===== src/rtl/onehot_grant_decoder_pkg.sv =====
// Shared definitions for the request/grant path (priority encoder and grant decoder).
// Contents:
//   IDX_W_DEF / N_DEF : default encoded-index width and one-hot width
//   state_t           : grant decoder FSM state encoding
package onehot_grant_decoder_pkg;

  localparam int unsigned IDX_W_DEF = 3;
  localparam int unsigned N_DEF     = 8;

  typedef enum logic [1:0] {
    IDLE  = 2'd0,
    GRANT = 2'd1,
    GAP   = 2'd2
  } state_t;

endpackage


===== src/rtl/onehot_grant_decoder_dec.sv =====
// onehot_dec: combinational IDX_W -> N one-hot decoder.
// Ports:
//   idx    in  IDX_W  encoded index
//   onehot out N      onehot[idx] = 1, all other bits 0
module onehot_dec
  import onehot_grant_decoder_pkg::*;
#(
  parameter int unsigned IDX_W = IDX_W_DEF,
  parameter int unsigned N     = N_DEF
) (
  input  logic [IDX_W-1:0] idx,
  output logic [N-1:0]     onehot
);

  always_comb begin
    onehot = '0;
    for (int unsigned i = 0; i < N; i++) begin
      if (idx == IDX_W'(i)) onehot[i] = 1'b1;
    end
  end

endmodule


===== src/rtl/onehot_grant_decoder.sv =====
// onehot_grant_decoder: registered index -> one-hot grant with fixed hold time.
// An accepted index drives grant[idx] for HOLD_CYCLES cycles, followed by a
// one-cycle GAP where done pulses. en low during GRANT aborts without done.
// Optional feature macro: GRANT_CNT_EN adds a saturating completed-grant counter.
// Ports:
//   clk       in   1      clock, rising edge
//   rst       in   1      synchronous active-high reset
//   en        in   1      enable; low ignores new indices and aborts a grant
//   Y         in   IDX_W  encoded index
//   valid     in   1      Y is meaningful
//   ready     out  1      high in IDLE
//   grant     out  N      registered one-hot grant
//   busy      out  1      high in GRANT or GAP
//   done      out  1      one-cycle pulse in GAP
//   grant_cnt out  CNT_W  completed-grant count (GRANT_CNT_EN only)
module onehot_grant_decoder
  import onehot_grant_decoder_pkg::*;
#(
  parameter int unsigned IDX_W       = IDX_W_DEF,
  parameter int unsigned N           = N_DEF,
  parameter int unsigned HOLD_CYCLES = 4,
  parameter int unsigned CNT_W       = 8
) (
  input  logic             clk,
  input  logic             rst,
  input  logic             en,
  input  logic [IDX_W-1:0] Y,
  input  logic             valid,
  output logic             ready,
  output logic [N-1:0]     grant,
  output logic             busy,
  output logic             done
`ifdef GRANT_CNT_EN
  ,
  output logic [CNT_W-1:0] grant_cnt
`endif
);

  if (N != (1 << IDX_W) || HOLD_CYCLES == 0 || HOLD_CYCLES > 255 || CNT_W == 0) begin : g_param_check
    $fatal(1, "onehot_grant_decoder: illegal parameters (need N==2**IDX_W, 1<=HOLD_CYCLES<=255)");
  end

  localparam int unsigned HW = $clog2(HOLD_CYCLES + 1);
  localparam logic [HW-1:0] HOLD_V = HW'(HOLD_CYCLES);

  state_t           state, state_n;
  logic             accept;
  logic [HW-1:0]    hold_cnt;
  logic [IDX_W-1:0] idx_q, idx_n;
  logic [N-1:0]     dec;

  always_comb begin
    state_n = state;
    accept  = 1'b0;
    case (state)
      IDLE: begin
        if (valid && en) begin
          state_n = GRANT;
          accept  = 1'b1;
        end
      end
      GRANT: begin
        if (!en)                     state_n = IDLE;
        else if (hold_cnt == HOLD_V) state_n = GAP;
      end
      GAP:     state_n = IDLE;
      default: state_n = IDLE;
    endcase
  end

  assign idx_n = accept ? Y : idx_q;

  onehot_dec #(.IDX_W(IDX_W), .N(N)) u_dec (
    .idx    (idx_n),
    .onehot (dec)
  );

  // grant is registered from the next-state decode so it changes only on the clock
  // edge and lines up with the state register (no combinational glitching).
  always_ff @(posedge clk) begin
    if (rst) begin
      state    <= IDLE;
      hold_cnt <= '0;
      idx_q    <= '0;
      grant    <= '0;
    end else begin
      state <= state_n;
      idx_q <= idx_n;
      grant <= (state_n == GRANT) ? dec : '0;
      if (accept)
        hold_cnt <= HW'(1);
      else if (state == GRANT && state_n == GRANT)
        hold_cnt <= hold_cnt + HW'(1);
      else if (state_n != GRANT)
        hold_cnt <= '0;
    end
  end

  assign ready = (state == IDLE);
  assign busy  = (state == GRANT) || (state == GAP);
  assign done  = (state == GAP);

`ifdef GRANT_CNT_EN
  always_ff @(posedge clk) begin
    if (rst)
      grant_cnt <= '0;
    else if (done && grant_cnt != '1)
      grant_cnt <= grant_cnt + CNT_W'(1);
  end
`endif

endmodule


===== config.mk =====
export PLATFORM = ihp-sg13g2
export DESIGN_NAME = onehot_grant_decoder
export DESIGN_NICKNAME = d
export VERILOG_FILES = /design/src/rtl/onehot_grant_decoder_pkg.sv /design/src/rtl/onehot_grant_decoder_dec.sv /design/src/rtl/onehot_grant_decoder.sv
export SDC_FILE = /design/constraint.sdc
export NUM_CORES = 1
export LEC_CHECK = 0
export BUFFER_PORTS_ARGS = -buffer_cell sg13g2_buf_4
export CORE_MARGIN = 25
export CORE_UTILIZATION = 29
export CTS_BUF_LIST = sg13g2_buf_8
export DETAILED_ROUTE_END_ITERATION = 12
export GPL_TIMING_DRIVEN = 0
export PLACE_DENSITY = 0.57
export SYNTH_ARGS = -nofsm -noshare
export SYNTH_HDL_FRONTEND = slang
export SYNTH_SLANG_ARGS = --single-unit

===== constraint.sdc =====
create_clock -name clk -period 1.6 [get_ports clk]
set_clock_uncertainty 0.1 [all_clocks]
set_input_delay 0.32 -clock clk [delete_from_list [all_inputs] [get_ports clk]]
set_output_delay 0.32 -clock clk [all_outputs]
set_load 0.1 [all_outputs]

* After elaboration in Yosys (flattened, before gate mapping)
Cells that the tools add are included.
** Word-level totals
- Bits in read-only memories :: 0
- RAM bits :: 0
- Logic and storage cells :: 46
- Bits in latches :: 0
- Bits of input ports :: 7
- Bits in registers :: 16
- Memories :: 0
** Operators by class
- $add $sub $neg :: 1
- Multiply operators :: 0
- Multiplexer cells :: 18
- Div/mod/pow operators :: 0
- Equality and inequality tests :: 12
- Reductions and logical operators :: 9
- Bitwise logic cells :: 1
- $lt $le $gt $ge :: 0
- Shift-type cells :: 0
** Operator list (count)
- $eq 3x3->1 const B :: 5
- $mux 1 :: 11
- $mux 3 :: 3
- $eq 3x2->1 const B :: 2
- $mux 2 :: 3
- $eq 2x1->1 const B :: 2
- $pmux 2 s2 :: 1
- $reduce_or 2->1 :: 2
- $add 3x1->3 const B :: 1
- $eq 3x1->1 const B :: 1
- $logic_not 3->1 :: 1
- $reduce_bool 3->1 :: 1
- $eq 2x2->1 const B :: 1
- $logic_and 1x1->1 :: 2
- $logic_not 2->1 :: 1
- $ne 2x1->1 const B :: 1
- $reduce_bool 2->1 :: 1
- $logic_or 1x1->1 :: 1
- $not 1->1 :: 1

* Longest topological paths before layout
Gate-level depths: netlist (run 1).
- Depth in word-level cells :: 8
- Depth in mapped cells :: 6
- Gate-level depth less buffers :: 5

* By module
Synthesis (run 1) repeated with hierarchy kept, for this count alone.
** Second synthesis, totals
- Cell total of the unflattened synthesis :: 82
- Area, all modules :: 1427.9 um^2
** Modules (own cells, without submodules)
- onehot_grant_decoder :: cells each 70, sequential area each 783.8 um^2, area each 1326.3 um^2, times used 1
- onehot_dec :: cells each 12, sequential area each 0.0 um^2, area each 101.6 um^2, times used 1

* Least setup slack after synthesis (run 1)
Ideal clock, no wire load.
- Path type :: reg2out
- Start point :: register state[0]
- End point :: output busy
- Cell stages (with the launch flop) :: 2
- Buffers on the path :: 0
- Slack :: 322 ps
- Arrival time :: 858 ps
- Cells stage by stage :: dfrbpq_1 xor2_1
** On the way
- Word-level cells in the longest chain between the ends :: 2
** Ends and longest elaborated chain
- start, declared :: RTL line onehot_grant_decoder.sv:46 : state_t state, state_n;
- start signal, assigned :: RTL line onehot_grant_decoder.sv:87 : state <= state_n;
- $eq 2x1->1 or $eq 2x2->1 (tied branches) :: RTL line onehot_grant_decoder.sv:100 : assign busy = (state == GRANT) || (state == GAP);
- $logic_or 1x1->1 (*) :: RTL line onehot_grant_decoder.sv:100
- end, declared :: RTL line onehot_grant_decoder.sv:31 : output logic busy,
Mark *: on every way between the ends. The rest lies on a longest branch, timed or not.

* Worst setup path after layout (run 1)
- Start point :: input en
- End point :: register grant[3]
** On the way
- Word-level cells in the longest chain between the ends :: 6
** Ends and longest elaborated chain
- start, declared :: RTL line onehot_grant_decoder.sv:26 : input logic en,
- $logic_and 1x1->1 :: RTL line onehot_grant_decoder.sv:57 : if (valid && en) begin
- $mux 1 or $mux 2 (tied branches) :: RTL line onehot_grant_decoder.sv:57
- $mux 1 or $pmux 2 s2 (tied branches) :: RTL line onehot_grant_decoder.sv:55 : case (state)
- $mux 3 or $eq 2x1->1 (tied branches) :: RTL line onehot_grant_decoder.sv:71, onehot_grant_decoder.sv:89
- $eq 3x2->1 or $not 1->1 (tied branches)
- $mux 1 or $reduce_or 2->1 (tied branches)
- end signal, assigned :: RTL line onehot_grant_decoder.sv:89 : grant <= (state_n == GRANT) ? dec : '0;
- end, declared :: RTL line onehot_grant_decoder.sv:30 : output logic [N-1:0] grant,
Parallel ways exist; a longest one is shown, timed or not.
A chain may end at the register's enable or synchronous reset.

==> results of run 1 <==
==> per-layer routing <==
layer	wire [um]	part of all wire	up-vias	track usage
Metal1	-	-	317	-
Metal2	1270	0.57	215	0.0634
Metal3	935	0.42	4	0.0386
Metal4	24	0.011	0	0
Metal5	0	0	-	0
==> sequential cells by signal (all words and copies together) (netlist names) <==
signal    count
grant         8
hold_cnt      3
idx_q         3
state         2
==> cell families (layout without fill, tap and decap cells) <==
kind of cell    after synthesis  after routing  share of synthesized area
simple gates                 33             33                      0.227
flops                        16             16                      0.585
compound gates               12             12                     0.0946
buf+inv                       7             29                     0.0420
xor+xnor                      3              3                     0.0325
other cells                   1             16                    0.00541
mux                           1              1                     0.0135
==> cell type report <==
type / instances / area (um2) / share of cell area
plain buffers: 2 / 23.6 / 0.0130
tie cells: 16 / 116 / 0.0640
inverters: 5 / 32.7 / 0.0180
multi-input cells: 49 / 494 / 0.272
flip-flops and latches: 16 / 784 / 0.432
repair buffers: 17 / 247 / 0.136
clock buffers: 5 / 118 / 0.0650
==> cell usage after synthesis (all sizes together) (2+ instances only) <==
library cell  count  area [um2]
nor4              2        21.8
nor3              5        45.4
nand2             3        21.8
inv               5        32.7
a21o              2        25.4
nor2b             7        63.5
xnor2             2        29.0
a21oi             5        50.8
or2               2        18.1
and2              4        36.3
buf               2        23.6
o21ai             2        18.1
dfrbpq           16         784
a22oi             3        32.5
nor2              5        36.3
==> layout by cell type (no fill, tap or decap), types with 2 or more instances in the layout <==
cell type	instances
buf_4	18
dfrbpq_1	16
tiehi	16
nor2b_1	7
nor2_1	5
nor3_1	5
buf_8	5
inv_1	4
a21oi_1	4
and2_1	4
nand2_1	3
a22oi_1	3
or2_1	2
xnor2_1	2
o21ai_1	2
nor4_1	2
a21o_1	2
==> critical path, cell delays in order <==
cell and delay, ns:
buf_4 0.07, nand3b_1 0.13, a21oi_1 0.18, a21o_1 0.16, and4_2 0.19
==> per-stage QoR <==
step                power (W)  hold slack (ns)
detailed placement   0.000632            0.245
CTS                  0.000967            0.239
global placement     0.000631            0.232
global route         0.000990            0.249
finish               0.000957            0.242
floorplan            0.000608            0.205
==> power breakdown <==
part            total, W  internal, W  switching (W)
Combinational  0.0000697    0.0000261      0.0000435
Clock           0.000330     0.000229       0.000100
Sequential      0.000558     0.000554     0.00000417
Total           0.000957     0.000809       0.000148
==> worst paths after layout <==
kind	from	to	slack (ns)	depth (start not counted)
worst min-delay path	rst	state[0]$_SDFF_PP0_	0.24	2
worst max-delay path	en	grant[3]$_SDFF_PP0_	0.46	5
worst min register to register	hold_cnt[0]$_SDFF_PP0_	hold_cnt[2]$_SDFFE_PP0P_	0.24	2
worst max register to register	state[0]$_SDFF_PP0_	grant[5]$_SDFF_PP0_	0.48	6
==> results.sh, run 1 <==
export IMPL_grt_total_usage=0.0248
export IMPL_grt_antenna_before_repair=0
export IMPL_setup_viol=0
export IMPL_io_buffers=17
export IMPL_worst_slack_ns=0.458
export IMPL_postCtsResizedCells=0
export IMPL_nFillCells=277
export IMPL_postCtsHoldBufs=0
export IMPL_nets=119
export IMPL_grt_pass1_wl_mm=3.53
export IMPL_pre_cts_ws_ns=0.321
export IMPL_core_mm2=0.00432
export IMPL_die_x_um=118
export IMPL_insertion_delay_ns=0.13
export IMPL_drive_gt1_frac=0.245
export IMPL_htree_levels=2
export IMPL_vias=536
export IMPL_wl_per_cell_um=20.2
export IMPL_maxSlewHeadroom=0.923
export IMPL_synth_distinct_cells=26
export IMPL_cap_viol_max_count=0
export IMPL_vias_per_cell=4.87
export IMPL_tap_cells=0
export IMPL_synth_seq_cells=16
export IMPL_cp_arrival_ns=1.06
export IMPL_die_area_mm2=0.0139
export IMPL_drcViolationCount=0
export IMPL_stdcell_count=110
export IMPL_clock_sinks=16
export IMPL_fp_dieH_um=118
export IMPL_synth_flop_cell="dfrbpq_1"
export IMPL_crit_required_ns=1.51
export IMPL_powerDensity_mw_per_mm2=527
export IMPL_worstPathMaxFanout=4
export IMPL_tightest_slew_ns=0.192
export IMPL_fmax_ghz=0.876
export IMPL_start_util=0.311
export IMPL_overflow=0
export IMPL_endpoint_kind="flip-flop"
export IMPL_tns_ns=0
export IMPL_grt_setup_unrepaired="no"
export IMPL_postSynthCellCount=73
export IMPL_synth_cell_area_mm2=0.00134
export IMPL_tritoncts="built"
export IMPL_ant_nets=0
export IMPL_clkTransAtPathRegs_ns=0.02
export IMPL_clk_path_buf_depth=2
export IMPL_final_util=0.420
export IMPL_placed_area_mm2=0.00170
export IMPL_dr_first_iter_drc_count=66
export IMPL_dp_hpwl_mm=1.87
export IMPL_grt_max_degree=8
export IMPL_num_rows=17
export IMPL_ys_seq_area_frac=0.585
export IMPL_status="completed"
export IMPL_final_area_mm2=0.00181
export IMPL_synthToLayoutAreaGrowth_pct=35.3
export IMPL_first_global_vias=537
export IMPL_fanout_violations=0
export IMPL_hold_viol=0
export IMPL_gp_congestion=0.491
export IMPL_worstSetupStartpointType="primary input"
export IMPL_root_buffer="buf_8"
export IMPL_antenna_cells=0
export IMPL_postCtsSetupBuffers=0
export IMPL_min_path_type="primary input to flip-flop"
export IMPL_synth_avg_cell_area_um2=18.4
export IMPL_dp_cells=105
export IMPL_synth_warnings=1
export IMPL_fin_crit_ns=1.14
export IMPL_slew_violations=0
export IMPL_crit_type="primary input to flip-flop"
export IMPL_period_share=0.714
export IMPL_drt_pre_antenna_iters=4
export IMPL_io_pins=18
export IMPL_numCtsBuffers=5
export IMPL_finalWirelength_mm=2.23
export IMPL_peakVddDrop_mv=3.62
export IMPL_leakage_nw=164
No activity file was read; power rests on OpenSTA's default activity.
==> inputs of run 2 (changes only) <==
Settings changed: ABC_AREA set to 1.
Clock period 1.6 ns to 1.1 ns, I/O delays scaled along.
==> results.sh, run 2 <==
export IMPL_synth_commonest_cells="16 x dfrbpq_1, 14 x nand2_1, 10 x nor2b_1, 9 x inv_1, 8 x nand3_1"
export IMPL_first_global_vias=549
export IMPL_start_util=0.311
export IMPL_p_comb_frac=0.098
export IMPL_crit_slowest_cell="dfrbpq_2"
export IMPL_cp_arrival_ns=0.94
export IMPL_die_x_um=118
export IMPL_ant_nets=0
export IMPL_synth_compound_area_frac=0.0135
export IMPL_clkTransAtPathRegs_ns=0.02
export IMPL_dr_first_iter_drc_count=36
export IMPL_grt_setup_unrepaired="yes"
export IMPL_wl_per_cell_um=18.3
export IMPL_cp_top_family="simple AND/OR/NAND/NOR gates"
export IMPL_synth_comb_area_leader="simple AND/OR/NAND/NOR gates"
export IMPL_power_frac_seq=0.557
export IMPL_swShare=0.171
export IMPL_synth_xor_area_frac=0.0108
export IMPL_root_buffer="buf_8"
export IMPL_crit_path_frequent_cell="nand3_1"
export IMPL_crit_required_ns=1.01
export IMPL_vias=558
export IMPL_min_path_type="primary input to flip-flop"
export IMPL_reg_top3="grant x8, hold_cnt x3, idx_q x3"
export IMPL_finalWirelength_mm=2.35
export IMPL_fin_crit_ns=1.03
export IMPL_grt_total_usage=0.0261
export IMPL_synth_seq_cells=16
export IMPL_final_util=0.448
export IMPL_synth_most_common_cell="dfrbpq_1"
export IMPL_gp_congestion=0.486
export IMPL_core_mm2=0.00432
export IMPL_numCtsBuffers=5
export IMPL_dp_hpwl_mm=1.87
export IMPL_antenna_cells=0
export IMPL_crit_type="flip-flop to flip-flop"
export IMPL_synth_area_leader_cell="dfrbpq_1"
export IMPL_synth_top_area_frac=0.584
export IMPL_hold_viol=0
export IMPL_overflow=0
export IMPL_drive_gt1_frac=0.328
export IMPL_endpoint_kind="flip-flop"
export IMPL_io_pins=18
export IMPL_nFillCells=273
export IMPL_intPower_w=0.00121
export IMPL_netlist_top_cells_area="dfrbpq_1 58%, nand2_1 7.6%, nor2b_1 6.8%, nand3_1 5.4%, nand2_2 4.9%"
export IMPL_grt_pass1_wl_mm=3.57
export IMPL_synth_warnings=1
export IMPL_synth_distinct_cells=13
export IMPL_leakage_nw=159
export IMPL_synth_avg_cell_area_um2=16.2
export IMPL_slew_violations=0
export IMPL_status="completed"
export IMPL_tap_cells=0
export IMPL_fp_dieH_um=118
export IMPL_period_share=0.936
export IMPL_cap_viol_max_count=0
export IMPL_htree_levels=2
export IMPL_maxSlewHeadroom=0.954
export IMPL_synth_flop_cell="dfrbpq_1"
export IMPL_cp_cell_sequence="nor2_2 -> buf_8 -> nand3_1 -> nand2_1 -> nand3_1 -> buf_4 -> nor2b_1"
export IMPL_ys_seq_area_frac=0.584
export IMPL_synth_area_mux_share=0
export IMPL_peakVddDrop_mv=4.53
export IMPL_io_buffers=17
export IMPL_insertion_delay_ns=0.14
export IMPL_power_frac_clock=0.344
export IMPL_fanout_violations=0
export IMPL_final_common_cell="buf_4"
export IMPL_tightest_slew_ns=0.116
export IMPL_power_w=0.00146
export IMPL_cp_buffers_inverters=2
export IMPL_worstPathMaxFanout=8
export IMPL_synth_cell_area_mm2=0.00134
export IMPL_yosys_area_share_simple=0.350
export IMPL_worstSetupStartpointType="flip-flop"
export IMPL_tritoncts="built"
export IMPL_clk_path_buf_depth=2
export IMPL_vias_per_cell=4.36
export IMPL_clock_sinks=16
export IMPL_powerDensity_mw_per_mm2=756
export IMPL_largest_register="grant"
export IMPL_fmax_ghz=0.972
export IMPL_max_stage_delay_ns=0.19
export IMPL_setup_viol=0
export IMPL_die_area_mm2=0.0139
export IMPL_drcViolationCount=0
export IMPL_drt_pre_antenna_iters=4
export IMPL_mostFrequentLayoutCells="19 x buf_4, 16 x tiehi, 15 x dfrbpq_1"
export IMPL_num_rows=17
export IMPL_power_switching_w=0.000250
export IMPL_postSynthCellCount=83
export IMPL_grt_antenna_before_repair=0
export IMPL_nets=134
export IMPL_largest_register_ffs=8
export IMPL_grt_max_degree=9
export IMPL_synthToLayoutAreaGrowth_pct=44.1
-- run 2: cell count changes after synthesis, moves of 4 or more --
cell / delta
and2_1: -4
nand2_2: +6
nand3_1: +8
nand2_1: +11
inv_1: +5
nor2_2: +4
-- run 2: area by class of cell --
class / count / area [um2] / share of cell area
inverter: 9 / 50.8 / 0.0263
multi-input combinational: 57 / 517 / 0.267
tie: 16 / 116 / 0.0600
timing repair buffer: 22 / 330 / 0.171
clock inverter: 3 / 16.3 / 0.00844
sequential: 16 / 786 / 0.406
clock buffer: 5 / 118 / 0.0610
-- run 2: layer usage --
layer / wire length (um) / track usage / up-vias
Metal1: - / - / 347
Metal2: 1370 / 0.0712 / 203
Metal3: 911 / 0.0373 / 8
Metal4: 63 / 0 / 0
Metal5: 0 / 0 / -
-- run 2: power groups by stage --
stage	Combinational (W)	Clock, W	Sequential [W]
after global placement	0.000128	0	0.000820
after CTS	0.000138	0.000514	0.000814
after global routing	0.000156	0.000536	0.000815
after detailed placement	0.000132	0	0.000820
final	0.000144	0.000504	0.000814
after floorplan	0.0000771	0	0.000836
-- run 2: cell families after synthesis --
group / count (synthesis)
AND/OR/NAND/NOR: 54
flip-flops: 16
buffers and inverters: 9
AO/OA/AOI/OAI: 2
XOR/XNOR: 1
other: 1
-- run 2: path summary, 6_finish.rpt --
path / start / end / slack, ns / depth (start not counted)
worst max register to register: state[0]$_SDFF_PP0_ / grant[1]$_SDFF_PP0_ / 0.07 / 7
worst min register to register: hold_cnt[0]$_SDFF_PP0_ / hold_cnt[0]$_SDFF_PP0_ / 0.18 / 1
worst min-delay path: rst / idx_q[2]$_SDFF_PP0_ / 0.13 / 2
worst max-delay path: state[0]$_SDFF_PP0_ / grant[1]$_SDFF_PP0_ / 0.07 / 7
-- run 2: through the flow --
| step | instances | TNS, ns | worst slack (ns) | hold WS [ns] | area [um2] |
|---|---|---|---|---|---|
| CTS | 127 | 0 | 0.0189 | 0.124 | 1900 |
| global placement | 115 | -1.11 | -0.141 | 0.180 | 1710 |
| global route | 128 | -0.0115 | -0.00696 | 0.132 | 1930 |
| finish | 128 | 0 | 0.0709 | 0.128 | 1930 |
| detailed placement | 117 | -1.78 | -0.215 | 0.184 | 1720 |
| floorplan | 98 | -2.79 | -0.232 | 0.160 | 1460 |
-- run 2: worst reg2reg max path, stage delays in order (launching register included) --
cell	delay [ns]
dfrbpq_2	0.19
nor2_2	0.11
buf_8	0.11
nand3_1	0.08
nand2_1	0.07
nand3_1	0.09
buf_4	0.10
nor2b_1	0.05
-- run 2: timing repair --
item / in CTS / in global routing
setup buffers: 2 / 1
setup endpoints to repair: 9 / 9
hold buffers: 0 / 0
cloned: 0 / 0
gates resized for setup: 3 / 6
pin swaps: 1 / 1
==> inputs of run 3 (changes only) <==
Settings changed: CORE_AREA set to 25 25 88 91, CORE_MARGIN 25 to unset, CORE_UTILIZATION 29 to unset, CTS_CLUSTER_DIAMETER set to 100, DIE_AREA set to 0 0 113 116, PLACE_DENSITY 0.57 to 0.64, SLEW_MARGIN set to 20.
==> results.sh, run 3 (synthesized netlist as in run 2, its figures left out) <==
export IMPL_vias_per_cell=4.50
export IMPL_dp_hpwl_mm=1.91
export IMPL_overflow=0
export IMPL_cp_buffers_inverters=4
export IMPL_grt_busiest_layer="Metal2"
export IMPL_cp_arrival_ns=0.92
export IMPL_grtUsagemetal2=0.0816
export IMPL_start_util=0.335
export IMPL_wl_per_cell_um=18.4
export IMPL_synthToLayoutAreaGrowth_pct=43.5
export IMPL_wirelength_metal2_mm=1.49
export IMPL_fp_dieH_um=116
export IMPL_setup_viol=0
export IMPL_crit_slowest_cell="buf_4"
export IMPL_wl_metal3_um=848
export IMPL_clock_sinks=16
export IMPL_ant_nets=0
export IMPL_use_metal4=0
export IMPL_cp_cell_sequence="buf_4 -> nand2_1 -> inv_2 -> nand2_2 -> buf_4 -> nand2_2 -> nand3_1 -> buf_4 -> nor2b_1"
export IMPL_largest_register="grant"
export IMPL_antenna_cells=0
export IMPL_nFillCells=245
export IMPL_crit_required_ns=1.02
export IMPL_status="completed"
export IMPL_leakage_nw=142
export IMPL_dr_wl_metal4_um=0
export IMPL_finalWirelength_mm=2.34
export IMPL_endpoint_kind="flip-flop"
export IMPL_tritoncts="built"
export IMPL_cp_top_family="simple AND/OR/NAND/NOR gates"
export IMPL_grt_total_usage=0.0284
export IMPL_root_buffer="buf_8"
export IMPL_die_x_um=113
export IMPL_fanout_violations=0
export IMPL_insertion_delay_ns=0.14
export IMPL_tightest_slew_ns=0.116
export IMPL_drive_gt1_frac=0.331
export IMPL_mostFrequentLayoutCells="19 x buf_4, 16 x tiehi, 15 x dfrbpq_1"
export IMPL_period_share=0.913
export IMPL_htree_levels=2
export IMPL_slew_violations=0
export IMPL_hold_viol=0
export IMPL_first_global_vias=580
export IMPL_nets=133
export IMPL_clk_path_buf_depth=2
export IMPL_peakVddDrop_mv=3.91
export IMPL_cap_viol_max_count=0
export IMPL_gr_usage_metal3=0.0367
export IMPL_maxSlewHeadroom=0.954
export IMPL_largest_register_ffs=8
export IMPL_crit_type="primary input to flip-flop"
export IMPL_num_rows=17
export IMPL_io_pins=18
export IMPL_fmax_ghz=0.996
export IMPL_crit_path_frequent_cell="buf_4"
export IMPL_postCtsHoldBufs=0
export IMPL_grt_max_degree=9
export IMPL_reg_top3="grant x8, hold_cnt x3, idx_q x3"
export IMPL_vias=571
export IMPL_numCtsBuffers=5
export IMPL_drt_pre_antenna_iters=3
export IMPL_final_common_cell="buf_4"
export IMPL_grt_pass1_wl_mm=3.75
export IMPL_tap_cells=0
export IMPL_powerDensity_mw_per_mm2=761
export IMPL_fin_crit_ns=1.00
export IMPL_core_mm2=0.00401
export IMPL_dr_first_iter_drc_count=39
export IMPL_worstPathMaxFanout=8
export IMPL_placed_area_mm2=0.00172
export IMPL_min_path_type="primary input to flip-flop"
export IMPL_grt_antenna_before_repair=0
export IMPL_clkTransAtPathRegs_ns=0.02
export IMPL_drcViolationCount=0
export IMPL_max_stage_delay_ns=0.10
export IMPL_final_area_mm2=0.00193
export IMPL_final_util=0.481
export IMPL_gp_congestion=0.471
export IMPL_io_buffers=17
export IMPL_grt_setup_unrepaired="no"
export IMPL_worstSetupStartpointType="primary input"
export IMPL_die_area_mm2=0.0131
==> run 3: cell count changes in the layout (fill, tap and decap cells not counted) <==
cell   previous run  this run
buf_1             1         0
==> run 3: stage by stage <==
step                      instances  hold WS, ns  TNS, ns  setup WS (ns)  power (W)
after floorplan                  98        0.160    -2.79         -0.232   0.000913
after global placement          115        0.186    -1.11         -0.140   0.000948
after detailed placement        117        0.188    -1.84         -0.235   0.000953
after CTS                       127        0.124        0         0.0397    0.00148
after global routing            127        0.121        0        0.00291    0.00152
final                           127        0.129        0         0.0961    0.00147
==> run 3: report_power, final <==
| part | internal, W | switching, W | total (W) |
|---|---|---|---|
| clock | 0.000342 | 0.000167 | 0.000509 |
| combinational | 0.0000597 | 0.0000839 | 0.000144 |
| sequential | 0.000809 | 0.00000489 | 0.000814 |
==> run 3: layout make-up <==
cell class              instances  area [um2]  share of cell area
flip-flops and latches         16         786               0.408
multi-input cells              57         517               0.268
repair buffers                 21         323               0.168
clock buffers                   5         118              0.0612
tie cells                      16         116              0.0603
inverters                       9        50.8              0.0264
clock inverters                 3        16.3             0.00847
==> run 3: final timing paths <==
path	start	to	slack, ns	cells after the start
min reg2reg	hold_cnt[0]$_SDFF_PP0_	hold_cnt[0]$_SDFF_PP0_	0.19	1
min	rst	idx_q[0]$_SDFF_PP0_	0.13	2
max reg2reg	state[1]$_SDFF_PP0_	grant[6]$_SDFF_PP0_	0.1	8
max	valid	grant[6]$_SDFF_PP0_	0.1	9
==> run 3: per-layer routing <==
layer | part of all wire | vias to the layer above
Metal2 | 0.64 | 229
Metal1 | - | 342
Metal3 | 0.36 | 0
Metal4 | 0 | 0
Metal5 | 0 | -
==> run 3: repair_timing <==
item,in CTS,in global routing
pin swaps,1,3
setup buffers,2,0
resized for setup,3,6
endpoints found under the setup margin,9,8
cloned,0,0
